This run uses the IHP SG13G2 PDK with a modified .lib file. The gates' delay, capacitance and power values were changed, so the results differ from those of the original IHP SG13G2. The other PDK files (.lef, .gds, wire RC) are unchanged.

[config.mk]
export PLATFORM = ihp-sg13g2
export DESIGN_NAME = chnlnk_evt_sched
export DESIGN_NICKNAME = d
export VERILOG_FILES = /design/src/rtl/chnlnk_evt_sched.sv
export SDC_FILE = /design/constraint.sdc
export NUM_CORES = 1
export LEC_CHECK = 0
export BUFFER_PORTS_ARGS = -buffer_cell sg13g2_buf_2
export CAP_MARGIN = 15
export CELL_PAD_IN_SITES_DETAIL_PLACEMENT = 0
export CELL_PAD_IN_SITES_GLOBAL_PLACEMENT = 1
export CORE_MARGIN = 20
export CORE_UTILIZATION = 40
export CTS_BUF_LIST = sg13g2_buf_16
export DETAILED_ROUTE_END_ITERATION = 7
export LIB_FILES = /design/modified/sg13g2_stdcell_typ_1p20V_25C.lib
export MAX_ROUTING_LAYER = Metal4
export PLACE_DENSITY_LB_ADDON = 0.12
export SETUP_SLACK_MARGIN = 0.4
export SLEW_MARGIN = 20
export SYNTH_ARGS = -nofsm -noshare
export SYNTH_HDL_FRONTEND = slang
export SYNTH_SLANG_ARGS = --single-unit
[constraint.sdc]
create_clock -name CLK -period 1.9 [get_ports CLK]
set_clock_uncertainty 0.05 [all_clocks]
set_input_delay 0.095 -clock CLK [delete_from_list [all_inputs] [get_ports CLK]]
set_output_delay 0.095 -clock CLK [all_outputs]
set_load 0.005 [all_outputs]
[src/rtl/chnlnk_evt_sched.sv]
// Event scheduler for the channel-link readout path: queues accepted L1A events with their
// sample counts and tracks framing progress of the head event from the frame FSM state code.
module chnlnk_evt_sched #(
    parameter int unsigned DEPTH_LOG2 = 3,
    parameter int unsigned NSAMP_W    = 5,
    parameter int unsigned L1A_W      = 12
) (
    input  logic                  CLK,
    input  logic                  RST,
    input  logic                  L1A_MATCH,
    input  logic [NSAMP_W-1:0]    NSAMP,
    input  logic [2:0]            FRM_STATE,
    output logic                  L1A_BUF_MT,
    output logic                  END_EVT,
    output logic [DEPTH_LOG2:0]   EVT_CNT,
    output logic [L1A_W-1:0]      HEAD_L1A_NUM,
    output logic [NSAMP_W-1:0]    SMP_IDX,
    output logic                  OVFL,
    output logic                  PROTO_ERR
);

    localparam int unsigned DEPTH = 1 << DEPTH_LOG2;
    localparam logic [DEPTH_LOG2:0] FULL_CNT = {1'b1, {DEPTH_LOG2{1'b0}}};
    localparam logic [2:0] STRT_SAMPLE = 3'b011;
    localparam logic [2:0] LAST_WORD   = 3'b001;

    logic [L1A_W-1:0]      mem_l1a [DEPTH];
    logic [NSAMP_W-1:0]    mem_ns  [DEPTH];

    logic [DEPTH_LOG2-1:0] wr_ptr_q, wr_ptr_d;
    logic [DEPTH_LOG2-1:0] rd_ptr_q, rd_ptr_d;
    logic [DEPTH_LOG2:0]   count_q, count_d;
    logic [L1A_W-1:0]      l1a_cnt_q, l1a_cnt_d;
    logic [NSAMP_W-1:0]    smp_idx_q, smp_idx_d;
    logic                  end_evt_q, end_evt_d;
    logic                  ovfl_q, ovfl_d;
    logic                  proto_q, proto_d;

    logic                  strt, last, not_empty, pop, push;
    logic [NSAMP_W-1:0]    nsamp_eff, head_ns_next;

    always_comb begin
        strt      = (FRM_STATE == STRT_SAMPLE);
        last      = (FRM_STATE == LAST_WORD);
        not_empty = (count_q != '0);
        pop       = last && not_empty;
        push      = L1A_MATCH && ((count_q != FULL_CNT) || pop);
        nsamp_eff = (NSAMP == '0) ? NSAMP_W'(1) : NSAMP;

        wr_ptr_d  = push ? wr_ptr_q + 1'b1 : wr_ptr_q;
        rd_ptr_d  = pop ? rd_ptr_q + 1'b1 : rd_ptr_q;
        l1a_cnt_d = L1A_MATCH ? l1a_cnt_q + 1'b1 : l1a_cnt_q;

        count_d = count_q;
        unique case ({push, pop})
            2'b10:   count_d = count_q + 1'b1;
            2'b01:   count_d = count_q - 1'b1;
            default: count_d = count_q;
        endcase

        smp_idx_d = smp_idx_q;
        if (pop) begin
            smp_idx_d = '0;
        end else if (strt && not_empty && (smp_idx_q != '1)) begin
            smp_idx_d = smp_idx_q + 1'b1;
        end

        // Pointers meet only when the entry being written becomes the head next cycle.
        head_ns_next = (push && (wr_ptr_q == rd_ptr_d)) ? nsamp_eff : mem_ns[rd_ptr_d];
        end_evt_d    = (count_d != '0) && (smp_idx_d >= head_ns_next);

        ovfl_d  = ovfl_q || (L1A_MATCH && !push);
        proto_d = proto_q || ((strt || last) && !not_empty);
    end

    always_ff @(posedge CLK or posedge RST) begin
        if (RST) begin
            wr_ptr_q  <= '0;
            rd_ptr_q  <= '0;
            count_q   <= '0;
            l1a_cnt_q <= '0;
            smp_idx_q <= '0;
            end_evt_q <= 1'b0;
            ovfl_q    <= 1'b0;
            proto_q   <= 1'b0;
        end else begin
            wr_ptr_q  <= wr_ptr_d;
            rd_ptr_q  <= rd_ptr_d;
            count_q   <= count_d;
            l1a_cnt_q <= l1a_cnt_d;
            smp_idx_q <= smp_idx_d;
            end_evt_q <= end_evt_d;
            ovfl_q    <= ovfl_d;
            proto_q   <= proto_d;
        end
    end

    // Storage needs no reset; the occupancy count decides what is valid.
    always_ff @(posedge CLK) begin
        if (push) begin
            mem_l1a[wr_ptr_q] <= l1a_cnt_q;
            mem_ns[wr_ptr_q]  <= nsamp_eff;
        end
    end

    always_comb begin
        L1A_BUF_MT   = (count_q == '0);
        END_EVT      = end_evt_q;
        EVT_CNT      = count_q;
        HEAD_L1A_NUM = (count_q == '0) ? '0 : mem_l1a[rd_ptr_q];
        SMP_IDX      = smp_idx_q;
        OVFL         = ovfl_q;
        PROTO_ERR    = proto_q;
    end

endmodule
[ihp-sg13g2_excerpts/config.mk]
# Some lines of ihp-sg13g2/config.mk
# A value set with ?= is a default, which the design's own settings replace.
export DONT_USE_CELLS += \
sg13g2_lgcp_1 \
sg13g2_sighold \
sg13g2_slgcp_1 \
sg13g2_dfrbp_2
export IO_PLACER_V ?= Metal2
export IO_PLACER_H ?= Metal3
export CORE_MARGIN ?= 17.5
export PLACE_DENSITY ?= 0.65
export MIN_ROUTING_LAYER    ?= Metal2
export MAX_ROUTING_LAYER    ?= Metal5
[ihp-sg13g2_excerpts/tech.lef]
# Some lines of ihp-sg13g2/lef/sg13g2_tech.lef
LAYER Metal2
  TYPE ROUTING ;
  DIRECTION VERTICAL ;
  PITCH 0.48 ;
  WIDTH 0.20 ;
END Metal2
LAYER Metal3
  TYPE ROUTING ;
  DIRECTION HORIZONTAL ;
  PITCH 0.42 ;
  WIDTH 0.20 ;
END Metal3
LAYER Metal4
  TYPE ROUTING ;
  DIRECTION VERTICAL ;
  PITCH 0.48 ;
  WIDTH 0.20 ;
END Metal4
LAYER Metal5
  TYPE ROUTING ;
  DIRECTION HORIZONTAL ;
  PITCH 0.42 ;
  WIDTH 0.20 ;
END Metal5
# Some lines of ihp-sg13g2/lef/sg13g2_stdcell.lef
SITE CoreSite
  CLASS CORE ;
  SIZE 0.48 BY 3.78 ;
END CoreSite
[ihp-sg13g2_excerpts/setRC.tcl]
# Some lines of ihp-sg13g2/setRC.tcl
# kohm/um and pF/um, for estimates until the routed wires are extracted.
set_layer_rc -layer Metal2 -resistance 2.53519E-03 -capacitance 1.69121E-04
set_layer_rc -layer Metal3 -resistance 1.54329E-03 -capacitance 1.82832E-04
set_layer_rc -layer Metal4 -resistance 6.31424E-04 -capacitance 1.66454E-04
set_layer_rc -layer Metal5 -resistance 6.84051E-04 -capacitance 8.57431E-05
set_wire_rc -signal -resistance 2.07259E-03 -capacitance 1.73072E-04
set_wire_rc -clock -resistance 2.48603E-03 -capacitance 1.44812E-04
[ihp-sg13g2_excerpts/modified/cells.lib]
/* modified .lib (not the original values) */
/* An excerpt, not the whole library; the values are the modified ones that the flow read. Cells:
   for some kinds of gate, the type with the most instances after synthesis (run 1). Some cells of
   the worst setup path after synthesis (run 1) are included. Some of that path's arcs have their
   delay table, with only the index points near the path's slews and loads. Of an arc's conditions,
   only those that set its delay on the path are kept. Further tables are examples, with their first
   few index points only. Other cells, attributes and tables are omitted. */
/* /design/modified/sg13g2_stdcell_typ_1p20V_25C.lib (modified) */
library (sg13g2_stdcell_typ_1p20V_25C) {
  delay_model : table_lookup;
  capacitive_load_unit (1,pf);
  leakage_power_unit : "1pW";
  time_unit : "1ns";
  voltage_unit : "1V";
  nom_voltage : 1.2;
  power_lut_template (POWER_7x7ds1) {
    variable_1 : input_transition_time;
    variable_2 : total_output_net_capacitance;
  }
  lu_table_template (TIMING_DELAY_7x7ds1) {
    variable_1 : input_net_transition;
    variable_2 : total_output_net_capacitance;
  }
  power_lut_template (passive_POWER_7x1ds1) {
    variable_1 : input_transition_time;
  }
  cell (sg13g2_a21oi_1) {
    area : 9.072;
    cell_leakage_power : 85.8578;
    pin (Y) {
      direction : "output";
      function : "!((A1*A2)+B1)";
      max_capacitance : 0.3;
    }
    pin (A1) {
      direction : "input";
      capacitance : 0.00400851;
    }
    pin (A2) {
      direction : "input";
      capacitance : 0.00405582;
    }
    pin (B1) {
      direction : "input";
      capacitance : 0.00382813;
    }
  }
  cell (sg13g2_a221oi_1) {
    area : 14.5152;
    pin (Y) {
      direction : "output";
      function : "!((A1*A2)+(B1*B2)+C1)";
      max_capacitance : 0.3;
      timing () {
        related_pin : "B2";
        timing_sense : negative_unate;
        timing_type : combinational;
        when : "(A1 * !A2 * B1 * !C1)";
        cell_rise (TIMING_DELAY_7x7ds1) {
          index_1 ("0.0186, 0.0966");
          index_2 ("0.001, 0.0234");
          values ( \
            "0.0525946, 0.150381", \
            "0.0667708, 0.165419" \
          );
        }
      }
    }
    pin (A1) {
      direction : "input";
      capacitance : 0.00394551;
    }
    pin (A2) {
      direction : "input";
      capacitance : 0.00399329;
    }
    pin (B1) {
      direction : "input";
      capacitance : 0.00388962;
    }
    pin (B2) {
      direction : "input";
      capacitance : 0.00401738;
    }
    pin (C1) {
      direction : "input";
      capacitance : 0.00379835;
    }
  }
  cell (sg13g2_and3_1) {
    area : 12.7008;
    cell_leakage_power : 139.329;
    pin (X) {
      direction : "output";
      function : "(A*B*C)";
      max_capacitance : 0.3;
      timing () {
        related_pin : "A";
        timing_sense : positive_unate;
        timing_type : combinational;
        cell_rise (TIMING_DELAY_7x7ds1) {
          index_1 ("0.0186, 0.0966, 0.174");
          index_2 ("0.001, 0.0234");
          values ( \
            "0.0602333, 0.11089", \
            "0.081539, 0.132538", \
            "0.0970488, 0.149076" \
          );
        }
      }
    }
    pin (A) {
      direction : "input";
      capacitance : 0.00314429;
    }
    pin (B) {
      direction : "input";
      capacitance : 0.00311787;
    }
    pin (C) {
      direction : "input";
      capacitance : 0.00312788;
    }
  }
  cell (sg13g2_buf_1) {
    area : 7.2576;
    cell_leakage_power : 91.5631;
    pin (X) {
      direction : "output";
      function : "A";
      max_capacitance : 0.3;
    }
    pin (A) {
      direction : "input";
      capacitance : 0.00255763;
    }
  }
  cell (sg13g2_buf_2) {
    area : 9.072;
    pin (X) {
      direction : "output";
      function : "A";
      max_capacitance : 0.6;
      timing () {
        related_pin : "A";
        timing_sense : positive_unate;
        timing_type : combinational;
        cell_rise (TIMING_DELAY_7x7ds1) {
          index_1 ("0.0186, 0.0966, 0.174");
          index_2 ("0.001, 0.0468, 0.078");
          values ( \
            "0.0437333, 0.0984376, 0.132574", \
            "0.0729366, 0.128484, 0.162583", \
            "0.0918317, 0.148535, 0.182686" \
          );
        }
      }
    }
    pin (A) {
      direction : "input";
      capacitance : 0.00295976;
    }
  }
  cell (sg13g2_dfrbpq_1) {
    area : 48.9888;
    cell_leakage_power : 326.73;
    pin (Q) {
      direction : "output";
      function : "IQ";
      max_capacitance : 0.3;
      timing () {
        related_pin : "CLK";
        timing_sense : non_unate;
        timing_type : rising_edge;
        cell_rise (TIMING_DELAY_7x7ds1) {
          index_1 ("0.0186, 0.0966");
          index_2 ("0.001, 0.0234");
          values ( \
            "0.106292, 0.150658", \
            "0.13184, 0.176597" \
          );
        }
      }
    }
    pin (CLK) {
      direction : "input";
      capacitance : 0.00321283;
      internal_power () {
        rise_power (passive_POWER_7x1ds1) {
          index_1 ("0.0186, 0.0966, 0.174");
          values ( \
            "0.0124829, 0.0120464, 0.0120762" \
          );
        }
      }
    }
    pin (D) {
      direction : "input";
      capacitance : 0.00164676;
    }
    pin (RESET_B) {
      direction : "input";
      capacitance : 0.00590053;
    }
    ff (IQ,IQN) {
      clear : "RESET_B'";
      clocked_on : "CLK";
      next_state : "D";
    }
  }
  cell (sg13g2_inv_1) {
    area : 5.4432;
    cell_leakage_power : 32.1316;
    pin (Y) {
      direction : "output";
      function : "!(A)";
      max_capacitance : 0.3;
    }
    pin (A) {
      direction : "input";
      capacitance : 0.00375636;
    }
  }
  cell (sg13g2_inv_4) {
    area : 10.8864;
    pin (Y) {
      direction : "output";
      function : "!(A)";
      max_capacitance : 1.2;
      timing () {
        related_pin : "A";
        timing_sense : negative_unate;
        timing_type : combinational;
        cell_fall (TIMING_DELAY_7x7ds1) {
          index_1 ("0.0186, 0.0966, 0.174");
          index_2 ("0.001, 0.0936, 0.156");
          values ( \
            "0.00845759, 0.0374994, 0.0556104", \
            "0.0166298, 0.061192, 0.0808943", \
            "0.0207656, 0.078846, 0.102111" \
          );
        }
      }
    }
    pin (A) {
      direction : "input";
      capacitance : 0.0146996;
    }
  }
  cell (sg13g2_mux2_1) {
    area : 18.144;
    cell_leakage_power : 182.291;
    pin (X) {
      direction : "output";
      function : "(!S*A0)+(S*A1)";
      max_capacitance : 0.3;
      timing () {
        related_pin : "S";
        timing_sense : negative_unate;
        timing_type : combinational;
        when : "(A0 * !A1)";
        cell_fall (TIMING_DELAY_7x7ds1) {
          index_1 ("0.174, 0.3294");
          index_2 ("0.001, 0.0234, 0.039");
          values ( \
            "0.114027, 0.1529, 0.174375", \
            "0.132031, 0.17096, 0.192376" \
          );
        }
      }
      internal_power () {
        related_pin : "S";
        rise_power (POWER_7x7ds1) {
          index_1 ("0.0186, 0.0966, 0.174");
          index_2 ("0.001, 0.0234");
          values ( \
            "0.0173366, 0.0180636", \
            "0.0171622, 0.0178523", \
            "0.0171026, 0.0176574" \
          );
        }
      }
    }
    pin (A0) {
      direction : "input";
      capacitance : 0.00325324;
    }
    pin (A1) {
      direction : "input";
      capacitance : 0.00337499;
    }
    pin (S) {
      direction : "input";
      capacitance : 0.00590886;
    }
  }
  cell (sg13g2_nand2_1) {
    area : 7.2576;
    cell_leakage_power : 40.6228;
    pin (Y) {
      direction : "output";
      function : "!(A*B)";
      max_capacitance : 0.3;
      timing () {
        related_pin : "A";
        timing_sense : negative_unate;
        timing_type : combinational;
        cell_rise (TIMING_DELAY_7x7ds1) {
          index_1 ("0.0186, 0.0966");
          index_2 ("0.001, 0.0234, 0.039");
          values ( \
            "0.0134036, 0.0512476, 0.0767566", \
            "0.0257863, 0.0764127, 0.102832" \
          );
        }
      }
      internal_power () {
        related_pin : "B";
        rise_power (POWER_7x7ds1) {
          index_1 ("0.0186, 0.0966, 0.174");
          index_2 ("0.001, 0.0234, 0.039");
          values ( \
            "0.00304986, 0.00328054, 0.00324195", \
            "0.00281134, 0.0030677, 0.00307582", \
            "0.00299324, 0.00297128, 0.0030293" \
          );
        }
      }
    }
    pin (A) {
      direction : "input";
      capacitance : 0.00331882;
    }
    pin (B) {
      direction : "input";
      capacitance : 0.00342484;
    }
  }
  cell (sg13g2_nor2_1) {
    area : 7.2576;
    cell_leakage_power : 44.7787;
    pin (Y) {
      direction : "output";
      function : "!(A+B)";
      max_capacitance : 0.3;
    }
    pin (A) {
      direction : "input";
      capacitance : 0.00395288;
    }
    pin (B) {
      direction : "input";
      capacitance : 0.00379478;
    }
  }
  cell (sg13g2_nor4_2) {
    area : 21.7728;
    pin (Y) {
      direction : "output";
      function : "!(A+B+C+D)";
      max_capacitance : 0.6;
      timing () {
        related_pin : "D";
        timing_sense : negative_unate;
        timing_type : combinational;
        cell_rise (TIMING_DELAY_7x7ds1) {
          index_1 ("0.0186, 0.0966");
          index_2 ("0.001, 0.0468");
          values ( \
            "0.0460768, 0.251536", \
            "0.0640375, 0.270493" \
          );
        }
      }
    }
    pin (A) {
      direction : "input";
      capacitance : 0.00748654;
    }
    pin (B) {
      direction : "input";
      capacitance : 0.00743231;
    }
    pin (C) {
      direction : "input";
      capacitance : 0.00737368;
    }
    pin (D) {
      direction : "input";
      capacitance : 0.00719416;
    }
  }
  cell (sg13g2_o21ai_1) {
    area : 9.072;
    cell_leakage_power : 91.1808;
    pin (Y) {
      direction : "output";
      function : "!((A1+A2)*B1)";
      max_capacitance : 0.3;
      timing () {
        related_pin : "A1";
        timing_sense : negative_unate;
        timing_type : combinational;
        cell_rise (TIMING_DELAY_7x7ds1) {
          index_1 ("0.0186, 0.0966");
          index_2 ("0.001, 0.0234");
          values ( \
            "0.0634994, 0.212446", \
            "0.0905809, 0.24323" \
          );
        }
      }
    }
    pin (A1) {
      direction : "input";
      capacitance : 0.00394471;
    }
    pin (A2) {
      direction : "input";
      capacitance : 0.0039085;
    }
    pin (B1) {
      direction : "input";
      capacitance : 0.00375527;
    }
  }
  cell (sg13g2_or4_1) {
    area : 14.5152;
    cell_leakage_power : 120.386;
    pin (X) {
      direction : "output";
      function : "(A+B+C+D)";
      max_capacitance : 0.3;
      timing () {
        related_pin : "A";
        timing_sense : positive_unate;
        timing_type : combinational;
        cell_fall (TIMING_DELAY_7x7ds1) {
          index_1 ("0.0186, 0.0966, 0.174");
          index_2 ("0.001, 0.0234");
          values ( \
            "0.156513, 0.229565", \
            "0.178508, 0.251543", \
            "0.194375, 0.267936" \
          );
        }
      }
    }
    pin (A) {
      direction : "input";
      capacitance : 0.00269136;
    }
    pin (B) {
      direction : "input";
      capacitance : 0.00259704;
    }
    pin (C) {
      direction : "input";
      capacitance : 0.00256297;
    }
    pin (D) {
      direction : "input";
      capacitance : 0.00247758;
    }
  }
  cell (sg13g2_tiehi) {
    area : 7.2576;
    cell_leakage_power : 34.8397;
    pin (L_HI) {
      direction : "output";
      function : "1";
    }
  }
  cell (sg13g2_xnor2_1) {
    area : 14.5152;
    cell_leakage_power : 144.128;
    pin (Y) {
      direction : "output";
      function : "!(A^B)";
      max_capacitance : 0.3;
      timing () {
        related_pin : "A";
        timing_sense : non_unate;
        timing_type : combinational;
        cell_rise (TIMING_DELAY_7x7ds1) {
          index_1 ("0.0186, 0.0966");
          index_2 ("0.001, 0.0234, 0.039");
          values ( \
            "0.0478686, 0.164045, 0.243185", \
            "0.0721053, 0.192353, 0.271814" \
          );
        }
      }
    }
    pin (A) {
      direction : "input";
      capacitance : 0.00539692;
    }
    pin (B) {
      direction : "input";
      capacitance : 0.00488478;
    }
  }
}
The following results are with the modified .lib, not the original.
## After elaboration in Yosys (flattened, before gate mapping)

Memories as Yosys holds them, arrays and structs flattened.
Cells that the tools add are included.

- Memories: 2
- Memory bits (read-only): 0
- Word-level logic and storage cells: 51
- Bits in registers: 30
- Output and inout port bits: 25
- Latch bits: 0
- Bits in writable memories: 136

- Shifts and indexed selects: 0
- Mux-type cells: 9
- $mul: 0
- Add/sub/neg operators: 6
- Reductions and logical operators: 18
- Equal/unequal tests: 7
- Bitwise operators: 0
- Div/mod/pow operators: 0
- $lt $le $gt $ge: 1

Memories:

| name | depth | width | rd ports | clocked after Yosys merged registers in | write ports | RTL line | source |
|---|---|---|---|---|---|---|---|
| mem_l1a | 8 | 12 | 1 | 0 | 1 | 27 | `logic [L1A_W-1:0] mem_l1a [DEPTH];` |
| mem_ns | 8 | 5 | 1 | 0 | 1 | 28 | `logic [NSAMP_W-1:0] mem_ns [DEPTH];` |

Operator list:

| cell | number |
|---|---|
| 5-bit two-way mux | 4 |
| 12-bit by 1-bit adder with 12-bit output (second input constant) | 1 |
| 12-bit two-way mux | 1 |
| 1-bit logical AND | 8 |
| 4-bit one-hot mux with 2 select lines | 1 |
| 4-bit nonzero test | 2 |
| 3-bit by 1-bit adder with 3-bit output (second input constant) | 2 |
| 5-bit by 1-bit adder with 5-bit output (second input constant) | 1 |
| 5-bit >= comparator | 1 |
| 5-bit logical NOT | 1 |
| 5-bit != test (second input constant) | 1 |
| 4-bit by 1-bit adder with 4-bit output (second input constant) | 1 |
| 4-bit logical NOT | 1 |
| 1-bit logical OR | 4 |
| 4-bit != test (second input constant) | 1 |
| 4-bit by 1-bit subtractor with 4-bit output (second input constant) | 1 |
| 3-bit by 1-bit == test with 1-bit output (second input constant) | 1 |
| 3-bit by 2-bit == test with 1-bit output (second input constant) | 1 |
| 3-bit == test | 1 |
| 3-bit two-way mux | 1 |
| 2-bit by 1-bit == test with 1-bit output (second input constant) | 1 |
| 2-bit == test (second input constant) | 1 |
| 1-bit logical NOT | 2 |
| 1-bit two-way mux | 2 |

## Logic depth before layout (Yosys ltp)

Gate-level depths: netlist (run 1).

- Depth in word-level cells: 8
- Gate-level depth with buffers: 13

## Worst setup path before layout (run 1)

No wires, ideal clock.

- Path type: register to register
- Start point: reg count_q[0], in the netlist EVT_CNT[0]
- End point: reg end_evt_q, in the netlist END_EVT
- Stages on the path, launching flop included: 14
- Setup slack: 0.455 ns
- Buffers on the path: 3
- Arrival: 1.309 ns
- Data required time: 1.764 ns
- Cells stage by stage: dfrbpq_1 buf_8 or4_1 buf_2 inv_4 nor4_2 mux2_1 a221oi_1 buf_4 nor3_1 or4_1 a221oi_1 nor4_1 o21ai_1

- Word-level cells in the longest chain between the ends: 8

Ends and longest elaborated chain:

| what | RTL line | source |
|---|---|---|
| start: declaration | 32 | `logic [DEPTH_LOG2:0] count_q, count_d;` |
| start signal: assignment | 89 | `count_q <= count_d;` |
| parallel branches: the longest is 7 deep, another holds memory 8 x 5 bit | - |  |
| 1-bit logical AND * | 70 | `end_evt_d = (count_d != '0) && (smp_idx_d >= head_ns_next);` |
| named net end_evt_d | 35 | `logic end_evt_q, end_evt_d;` |
| end signal: assignment | 92 | `end_evt_q <= end_evt_d;` |
| end: declaration | 35 |  |

Mark *: on every way through the listed nets, which the timed path passes.
A chain may end at the register's enable or synchronous reset.

## Worst setup path after layout (run 1)

- Start point: reg count_q[1], in the netlist EVT_CNT[1]
- End point: reg end_evt_q, in the netlist END_EVT

The elaborated chain is that of the path after synthesis.

## Cells and area after synthesis (run 1), for the excerpt's cell types

Cells by type:

| library cell | number | total area (um2) |
|---|---|---|
| dfrbpq_1 | 166 | 8132.1 |
| mux2_1 | 125 | 2268.0 |
| nand2_1 | 65 | 471.7 |
| buf_1 | 53 | 384.7 |
| o21ai_1 | 39 | 353.8 |
| nor2_1 | 25 | 181.4 |
| a21oi_1 | 23 | 208.7 |
| inv_1 | 19 | 103.4 |
| xnor2_1 | 16 | 232.2 |
| a221oi_1 | 7 | 101.6 |
| or4_1 | 5 | 72.6 |
| buf_2 | 5 | 45.4 |
| nor4_2 | 2 | 43.5 |
| and3_1 | 2 | 25.4 |
| inv_4 | 1 | 10.9 |
| tiehi | 1 | 7.3 |
| types not in the excerpt (17) | 121 | 2233.3 |
| all cells | 675 | 14876.1 |

## Slew, load and delay along the worst setup path after synthesis (run 1)

No wires, ideal clock.

- Path type: register to register
- Clock arrival at the launching flip-flop: 0.0000 ns

Arcs:

| library cell | arc | edge in and out | slew at the input (ns) | fanout | load (pF) | cell delay (ns) |
|---|---|---|---|---|---|---|
| dfrbpq_1 | CLK to Q | rise to rise | 0.0000 | 2 | 0.0148 | 0.1276 |
| buf_8 | A to X | rise to rise | 0.0478 | 8 | 0.0310 | 0.0638 |
| or4_1 | A to X | rise to rise | 0.0235 | 1 | 0.0030 | 0.0642 |
| buf_2 | A to X | rise to rise | 0.0221 | 4 | 0.0257 | 0.0746 |
| inv_4 | A to Y | rise to fall | 0.0492 | 10 | 0.0428 | 0.0275 |
| nor4_2 | D to Y | fall to rise | 0.0225 | 8 | 0.0381 | 0.2133 |
| mux2_1 | S to X | rise to fall | 0.2772 | 1 | 0.0039 | 0.1311 |
| a221oi_1 | A2 to Y | fall to rise | 0.0224 | 2 | 0.0103 | 0.0996 |
| buf_4 | A to X | rise to rise | 0.0966 | 10 | 0.0435 | 0.1152 |
| nor3_1 | B to Y | rise to fall | 0.0480 | 1 | 0.0027 | 0.0312 |
| or4_1 | A to X | fall to fall | 0.0258 | 2 | 0.0079 | 0.1809 |
| a221oi_1 | B2 to Y | fall to rise | 0.0484 | 1 | 0.0039 | 0.0706 |
| nor4_1 | C to Y | rise to fall | 0.0584 | 1 | 0.0038 | 0.0386 |
| o21ai_1 | A1 to Y | fall to rise | 0.0267 | 1 | 0.0016 | 0.0705 |

- Arrival: 1.3089 ns
- Data required time: 1.7638 ns
- Setup slack: 0.4549 ns

The following results are with the modified .lib, not the original.
==> flow_metrics.tcl, run 1 <==
set metrics [dict create \
    status "finished, violations left" \
    violations "max-fanout violations" \
    endpoint_kind "flip-flop" \
    final_nets 931 \
    drv_fanout 1 \
    final_area_mm2 0.0186 \
    multiInputGateArea_mm2 0.00609 \
    grt_pass1_wl_um 43800 \
    vias 5649 \
    ioPinCount 36 \
    crit_fanout 8 \
    synth.area.top_cells "dfrbpq_1 (55%), mux2_1 (15%), mux4_1 (8.5%), nand2_1 (3.2%), buf_1 (2.6%)" \
    fill_cells 1977 \
    cts_buffer_depth 3 \
    antennaDiodeCount 0 \
    dp_hpwl_um 20900 \
    avgSynthCellArea_um2 22.0 \
    taps 0 \
    post_dp_cell_area_mm2 0.0162 \
    wl_per_cell_um 30.8 \
    critical_path_class "flip-flop to flip-flop" \
    clock-sinks 166 \
    core-area_mm2 0.0364 \
    tns_ns 0 \
    fin_crit_sh 0.762 \
    antenna_found_initial 0 \
    finalSetupViolCount 0 \
    drt_iter0_drc 155 \
    synth_top_area_frac 0.547 \
    grt.total_usage 0.0978 \
    drv_slew 0 \
    synth_top_cell_by_area "dfrbpq_1" \
    firstDrtPassIters 4 \
    drv_cap 0 \
    clk_latency_ns 0.23 \
    hold_violations 0 \
    utilization 0.513 \
    overflow 0 \
    power_density_mw_per_mm2 1020 \
    drc 0 \
    wl_metal4_um 246 \
    cp.arrival_ns 1.54 \
    routed_wl_um 28400 \
    rows 50 \
    fin_crit_ns 1.45 \
    dieArea_mm2 0.0542 \
    h-tree-depth 5 \
    clkTransAtPathRegs_ns 0.02 \
    vdd_ir_drop_max_v 0.0148 \
    cts_buffers 49 \
    yosysUniqueCellTypes 33 \
    yosysSeqAreaShare 0.547 \
    drive_above_1_share 0.121 \
    synth_flop_cell "dfrbpq_1" \
    worstPathRequired_ns 1.99 \
    syn_inst 675 \
    hold_path_class "primary input to async pin" \
    grt_start_max_net_pins 17 \
    cts_root_buf "buf_16" \
    start_kind "flip-flop" \
    routabilityCongestion 0.590 \
    drtAntennaViolNets 0 \
    synth_seq_cells 166 \
    rsz0062_at_grt "true" \
    initial_utilization 0.409 \
    slew_headroom 0.835 \
    tightest_slew_ns 0.414 \
    wl_metal3_um 12600 \
    die_x_um 233 \
    clock.fmax_mhz 691 \
    yosysWarnings 1 \
    grt_pass1_vias 6026 \
    ff_latch_area_mm2 0.00814 \
    wl_metal2_um 15600 \
    tritoncts "built" \
    io_buffer_count 35 \
    p_leak_nw 777 \
    area_growth_pct 25.4 \
    syn_area_mm2 0.0149 \
    viasPerCell 6.11 \
    die_h_um 233 \
]
[cell type report]
cell class / count / share of cell area
tie cells: 136 / 0.0529
repair buffers: 122 / 0.0568
clock inverters: 6 / 0.00175
inverters: 20 / 0.00613
multi-input cells: 425 / 0.327
flip-flops and latches: 166 / 0.436
clock buffers: 49 / 0.119
[critical path, stage by stage (launching register included)]
cell,delay (ns)
dfrbpq_2,0.16
or4_1,0.15
inv_4,0.04
nor4_2,0.16
mux2_1,0.12
a221oi_1,0.11
buf_2,0.09
mux2_1,0.09
or4_1,0.19
a221oi_1,0.08
nor4_1,0.04
o21ai_1,0.07
[registers in the layout, summed over array words and instances, names as in the netlist]
name       flops
mem_l1a       96
mem_ns        40
l1a_cnt_q     12
SMP_IDX        5
EVT_CNT        4
rd_ptr_q       3
wr_ptr_q       3
END_EVT        1
OVFL           1
PROTO_ERR      1
[timing repair]
| action | CTS | global route |
|---|---|---|
| resized for setup | 4 | 8 |
| setup buffers | 7 | 4 |
| pin swaps | 3 | 3 |
| setup endpoints to repair | 9 | 8 |
| hold buffers | 5 | 0 |
| endpoints found under the hold margin | 16 | 0 |
| cloned | 0 | 0 |
[cell usage after synthesis (14+ instances only)]
master,n
dfrbpq_1,166
nand3_1,14
nand2_1,65
o21ai_1,39
xnor2_1,16
nor3_1,15
inv_1,19
mux2_1,125
nor2_1,25
mux4_1,33
buf_1,53
a21oi_1,23
[cell families after synthesis]
family          after synthesis  synth area share
simple gates                167            0.0988
flops                       166             0.547
mux                         158             0.237
buf+inv                      83            0.0439
compound gates               78            0.0517
xor+xnor                     22            0.0215
other cells                   1          0.000488
[metrics by stage]
stage | hold slack (ns) | instances | setup WS, ns | power (mW)
6_report | 0.0265 | 924 | 0.452 | 19.1
5_1_grt | 0.0145 | 924 | 0.393 | 19.7
4_1_cts | 0.00422 | 920 | 0.403 | 19.1
3_5_place_dp | 0.122 | 853 | 0.317 | 13.3
3_3_place_gp | 0.121 | 853 | 0.373 | 13.2
2_1_floorplan | 0.116 | 810 | 0.455 | 12.3
[power by group]
part,switching [mW],internal [mW],total (mW)
logic,1.94,3.69,5.63
registers,0.548,7.14,7.68
clock network,1.52,4.25,5.77
total,4.00,15.1,19.1
[path summary, 6_finish.rpt]
check | startpoint | endpoint | slack, ns | cells after the start
worst max-delay path | EVT_CNT[1]$_DFF_PP0_ | END_EVT$_DFF_PP0_ | 0.45 | 11
worst min-delay path | RST | EVT_CNT[0]$_DFF_PP0_ | 0.03 | 2
worst max register to register | EVT_CNT[1]$_DFF_PP0_ | END_EVT$_DFF_PP0_ | 0.45 | 11
worst min register to register | PROTO_ERR$_DFF_PP0_ | PROTO_ERR$_DFF_PP0_ | 0.12 | 1
max in group asynchronous | RST | l1a_cnt_q[10]$_DFFE_PP0P_ | 1.37 | 4
min in group CLK | FRM_STATE[0] | PROTO_ERR$_DFF_PP0_ | 0.03 | 3
[cells in the final DEF, fill, tap and decap left out]
master,instances
dfrbpq_1,163
tiehi,136
mux2_1,125
nand2_1,65
buf_1,62
buf_2,53
buf_16,49
o21ai_1,39
mux4_1,33
inv_1,25
nor2_1,25
a21oi_1,23
xnor2_1,16
nor3_1,15
nand3_1,14
nor2b_1,8
nor4_1,7
a221oi_1,7
nand4_1,6
xor2_1,6
nand2b_1,6
or4_1,5
nand3b_1,5
a22oi_1,5
dlygate4sd3_1,5
a21o_1,4
dfrbpq_2,3
nor4_2,3
and3_1,2
or2_1,2
or3_1,2
buf_8,2
inv_4,1
nor3_2,1
and2_1,1
[routing by layer]
metal / vias to the layer above / global-route usage / share of wire
Metal1: 2926 / - / -
Metal2: 2652 / 0.177 / 0.55
Metal3: 71 / 0.113 / 0.44
Metal5: - / - / 0
Metal4: 0 / 0 / 0.0087
(Power assumes the default switching activity.)
==> run 2: changes to the inputs <==
==> constraint.sdc (replaced) <==
create_clock -name CLK -period 1.35 [get_ports CLK]
set_clock_uncertainty 0.05 [all_clocks]
set_input_delay 0.0675 -clock CLK [delete_from_list [all_inputs] [get_ports CLK]]
set_output_delay 0.0675 -clock CLK [all_outputs]
set_load 0.005 [all_outputs]
The following results are with the modified .lib, not the original.
==> flow_metrics.tcl, run 2 (synthesized netlist as in run 1, its figures left out) <==
set metrics [dict create \
    status "finished, violations left" \
    violations "max-fanout violations" \
    dieArea_mm2 0.0542 \
    hold_slack_ns 0.0472 \
    drtAntennaViolNets 0 \
    critical_path_class "flip-flop to flip-flop" \
    worst_slack_ns 0.0222 \
    antennaDiodeCount 0 \
    slew_headroom 0.896 \
    switching_power_mw 6.19 \
    worstPathCellList "or4_1, inv_4, nor4_2, mux2_1, a221oi_1, buf_2, mux2_1, or4_1, a221oi_1, nor4_2, o21ai_1" \
    drv_fanout 1 \
    final_nets 1013 \
    tns_ns 0 \
    crit_family "simple AND/OR/NAND/NOR gates" \
    routabilityCongestion 0.593 \
    p_leak_nw 734 \
    wl_metal4_um 635 \
    hold_violations 0 \
    viasPerCell 5.91 \
    rr_worst_depth 11 \
    clock.fmax_mhz 753 \
    routed_wl_um 30100 \
    r2r_slack_ns 0.02 \
    die_h_um 233 \
    overflow 0 \
    fin_crit_ns 1.33 \
    grt_pass1_wl_um 45100 \
    drv_cap 0 \
    antenna_found_initial 0 \
    r2r-start "EVT_CNT[0]$_DFF_PP0_" \
    top_regs "mem_l1a: 96 flops, mem_ns: 40 flops, l1a_cnt_q: 12 flops" \
    mostFrequentLayoutCells "dfrbpq_1 (160), tiehi (136), mux2_1 (125)" \
    vdd_ir_drop_max_v 0.0159 \
    final_cell_count_no_fill 1007 \
    hold_end "EVT_CNT[1]$_DFF_PP0_" \
    fill_cells 1805 \
    fin_crit_sh 0.984 \
    tightest_slew_ns 0.261 \
    crit_slowest_cell "or4_1" \
    power_mw 29.0 \
    crit_fanout 4 \
    area_growth_pct 42.9 \
    cts_buffer_depth 3 \
    cts_root_buf "buf_16" \
    final_area_mm2 0.0213 \
    pre_cts_ws_ns -0.0804 \
    initial_utilization 0.409 \
    taps 0 \
    io_buffer_count 35 \
    core-area_mm2 0.0364 \
    wl_metal3_um 13000 \
    hold_path_class "primary input to flip-flop" \
    min_from "L1A_MATCH" \
    clkPwrFrac 0.280 \
    p_int_mw 22.9 \
    grt_start_max_net_pins 17 \
    placedCellCount 882 \
    grt.total_usage 0.100 \
    firstDrtPassIters 4 \
    hold_depth 4 \
    clk_latency_ns 0.22 \
    vias 5947 \
    seq_power_share 0.373 \
    rows 50 \
    wl_per_cell_um 29.9 \
    cp.buffers_inverters 2 \
    drt_iter0_drc 202 \
    tritoncts "built" \
    endpoint_kind "flip-flop" \
    drive_above_1_share 0.260 \
    power_density_mw_per_mm2 1370 \
    cp.arrival_ns 1.41 \
    clkTransAtPathRegs_ns 0.02 \
    h-tree-depth 5 \
    final_common_cell "dfrbpq_1" \
    timing.rr.end "END_EVT$_DFF_PP0_" \
    rsz0062_at_grt "true" \
    finalSetupViolCount 0 \
    dp_hpwl_um 21100 \
    largest_reg_flops 96 \
    die_x_um 233 \
    switching_share 0.213 \
    grt_pass1_vias 6309 \
    cts_buffers 49 \
    slowest_delay_ns 0.19 \
    wl_metal2_um 16400 \
    worstPathRequired_ns 1.43 \
    drc 0 \
    regMostFlops "mem_l1a" \
    drv_slew 0 \
    start_kind "flip-flop" \
    pwr-share-comb 0.347 \
    clock-sinks 166 \
    ioPinCount 36 \
    post_dp_cell_area_mm2 0.0166 \
    utilization 0.584 \
]
-- run 2: layout make-up --
class	instances	area, µm²	share of cell area
clock inverter	7	38.1	0.00179
tie	136	987	0.0464
multi-input combinational	425	6410	0.302
inverter	20	114	0.00538
timing repair buffer	204	3340	0.157
clock buffer	49	2220	0.105
sequential	166	8140	0.383
-- run 2: power groups by stage --
stage	clock network [mW]	logic, mW	registers (mW)
floorplan	0	6.83	10.5
global placement	0	8.10	10.8
detailed placement	0	8.18	10.8
CTS	8.18	9.47	10.8
global route	8.39	10.6	11.0
finish	8.13	10.1	10.8
-- run 2: layer usage --
metal	vias up	part of all wire	global-route usage
Metal1	3108	-	-
Metal2	2736	0.55	0.179
Metal3	103	0.43	0.115
Metal4	0	0.021	0.00113
Metal5	-	0	-
-- run 2: what timing repair did --
| action | CTS | global route |
|---|---|---|
| pin swaps | 24 | 22 |
| endpoints found under the setup margin | 141 | 154 |
| resized for setup | 147 | 80 |
| setup buffers | 45 | 16 |
| hold buffers | 8 | 0 |
| endpoints found under the hold margin | 21 | 0 |
-- run 2: worst max-delay path by stage --
stage	start	to	slack [ns]	cells after the start
floorplan	EVT_CNT[3]$_DFF_PP0_	END_EVT$_DFF_PP0_	-0.08	13
global placement	EVT_CNT[3]$_DFF_PP0_	END_EVT$_DFF_PP0_	-0.006	11
detailed placement	EVT_CNT[3]$_DFF_PP0_	END_EVT$_DFF_PP0_	-0.08	11
CTS	EVT_CNT[0]$_DFF_PP0_	END_EVT$_DFF_PP0_	0.04	11
global route	EVT_CNT[2]$_DFF_PP0_	END_EVT$_DFF_PP0_	-0.05	11
finish	EVT_CNT[0]$_DFF_PP0_	END_EVT$_DFF_PP0_	0.02	11
-- run 2: worst reg2reg max path, delay by kind of cell (launching register included) --
family          cells  stage delay, ns
simple gates        4            0.47
compound gates      3            0.27
mux                 2            0.21
flops               1            0.12
buf+inv             2            0.12
==> run 3: changes to the inputs <==
--- a/config.mk
+++ b/config.mk
@@ -10,7 +10,7 @@
 export CELL_PAD_IN_SITES_DETAIL_PLACEMENT = 0
 export CELL_PAD_IN_SITES_GLOBAL_PLACEMENT = 1
 export CORE_MARGIN = 20
-export CORE_UTILIZATION = 40
+export CORE_UTILIZATION = 45
 export CTS_BUF_LIST = sg13g2_buf_16
 export DETAILED_ROUTE_END_ITERATION = 7
 export LIB_FILES = /design/modified/sg13g2_stdcell_typ_1p20V_25C.lib
The following results are with the modified .lib, not the original.
==> flow_metrics.tcl, run 3 (synthesized netlist as in run 1, its figures left out) <==
set metrics [dict create \
    drc 0 \
    viasPerCell 6.08 \
    drtAntennaViolNets 0 \
    hold_path_class "primary input to async pin" \
    slew_headroom 0.906 \
    p_leak_nw 597 \
    io_buffer_count 35 \
    start_kind "flip-flop" \
    r2r-start "EVT_CNT[0]$_DFF_PP0_" \
    h-tree-depth 5 \
    taps 0 \
    clkTransAtPathRegs_ns 0.02 \
    timing.rr.end "END_EVT$_DFF_PP0_" \
    finalSetupViolCount 0 \
    drv_fanout 1 \
    critical_path_class "flip-flop to flip-flop" \
    grt_pass1_vias 6458 \
    clock.fmax_mhz 771 \
    placedCellCount 873 \
    tns_ns 0 \
    r2r_slack_ns 0.05 \
    vias 6031 \
    cp.arrival_ns 1.38 \
    dp_hpwl_um 19900 \
    endpoint_kind "flip-flop" \
    wl_metal3_um 12200 \
    final_nets 998 \
    ioPinCount 36 \
    hold_violations 0 \
    routed_wl_um 29300 \
    worstPathRequired_ns 1.44 \
    wl_metal2_um 16000 \
    fin_crit_ns 1.30 \
    rows 47 \
    cts_buffer_depth 3 \
    final_cell_count_no_fill 992 \
    final_common_cell "dfrbpq_1" \
    cts_buffers 49 \
    cts_root_buf "buf_16" \
    mostFrequentLayoutCells "dfrbpq_1 (159), tiehi (136), mux2_1 (125)" \
    die_x_um 222 \
    clock-sinks 166 \
    final_area_mm2 0.0209 \
    drv_cap 0 \
    clk_latency_ns 0.22 \
    routabilityCongestion 0.597 \
    die_h_um 222 \
    post_dp_cell_area_mm2 0.0165 \
    fin_crit_sh 0.961 \
    drive_above_1_share 0.228 \
    grt_start_max_net_pins 17 \
    overflow 0 \
    top_regs "mem_l1a: 96 flops, mem_ns: 40 flops, l1a_cnt_q: 12 flops" \
    wl_per_cell_um 29.5 \
    initial_utilization 0.461 \
    drv_slew 0 \
    rsz0062_at_grt "true" \
    antenna_found_initial 0 \
    wl_metal4_um 1060 \
    grt.total_usage 0.112 \
    firstDrtPassIters 4 \
    core-area_mm2 0.0322 \
    violations "max-fanout violations" \
    regMostFlops "mem_l1a" \
    status "finished, violations left" \
    rr_worst_depth 12 \
    tightest_slew_ns 0.236 \
    crit_fanout 4 \
    vdd_ir_drop_max_v 0.0126 \
    largest_reg_flops 96 \
    area_growth_pct 40.7 \
    fill_cells 1423 \
    drt_iter0_drc 292 \
    tritoncts "built" \
    dieArea_mm2 0.0492 \
    power_mw 28.6 \
    grt_pass1_wl_um 45600 \
    antennaDiodeCount 0 \
    power_density_mw_per_mm2 1360 \
]
==> run 3: area by class of cell <==
class | instances | area, µm² | area share
Clock buffer | 49 | 2220 | 0.106
Clock inverter | 7 | 38.1 | 0.00182
Inverter | 20 | 114 | 0.00546
Multi-Input combinational cell | 425 | 6270 | 0.299
Sequential cell | 166 | 8140 | 0.389
Tie cell | 136 | 987 | 0.0471
Timing Repair Buffer | 189 | 3160 | 0.151
==> run 3: how the worst max path moves through the flow <==
stage                                     from                end  slack [ns]  cells after the start
final                     EVT_CNT[0]$_DFF_PP0_  END_EVT$_DFF_PP0_        0.05                     12
after global routing      EVT_CNT[0]$_DFF_PP0_  END_EVT$_DFF_PP0_       0.008                     12
after CTS                 EVT_CNT[0]$_DFF_PP0_  END_EVT$_DFF_PP0_        0.08                     11
after detailed placement  EVT_CNT[1]$_DFF_PP0_  END_EVT$_DFF_PP0_      -0.007                     11
after global placement    EVT_CNT[3]$_DFF_PP0_  END_EVT$_DFF_PP0_        0.03                     11
after floorplan           EVT_CNT[3]$_DFF_PP0_  END_EVT$_DFF_PP0_       -0.08                     13
==> run 3: what timing repair did <==
item | 4_1_cts | 5_1_grt
setup buffers | 44 | 11
resized for setup | 172 | 29
pin swaps | 25 | 10
endpoints found under the hold margin | 18 | 1
setup endpoints to repair | 155 | 156
hold buffers | 7 | 1
==> run 3: critical path: stages, from the launching register on <==
cell      delay [ns]
dfrbpq_2        0.12
or4_1           0.11
inv_4           0.03
nor4_2          0.12
mux2_1          0.12
a221oi_1        0.08
buf_2           0.09
buf_2           0.07
nor3_2          0.03
or4_1           0.20
a221oi_1        0.07
nor4_1          0.04
o21ai_1         0.07
==> run 3: through the flow <==
step | worst slack [ns] | util | hold WS (ns)
after floorplan | -0.0762 | - | 0.0890
after global placement | 0.0281 | 0.513 | 0.120
after detailed placement | -0.00690 | 0.513 | 0.125
after CTS | 0.0818 | 0.637 | -0.0242
after global routing | 0.00785 | 0.649 | 0.0127
final | 0.0530 | 0.649 | 0.0137
==> run 3: layer usage <==
metal / vias to the layer above / GRT usage / part of all wire
Metal5: - / - / 0
Metal4: 0 / 0.00135 / 0.036
Metal3: 140 / 0.123 / 0.42
Metal1: 3068 / - / -
Metal2: 2823 / 0.209 / 0.55
==> run 3: power breakdown <==
part / internal [mW] / switching [mW] / total [mW]
logic: 6.51 / 3.12 / 9.63
registers: 10.1 / 0.767 / 10.8
clock network: 5.98 / 2.13 / 8.12
total: 22.6 / 6.02 / 28.6
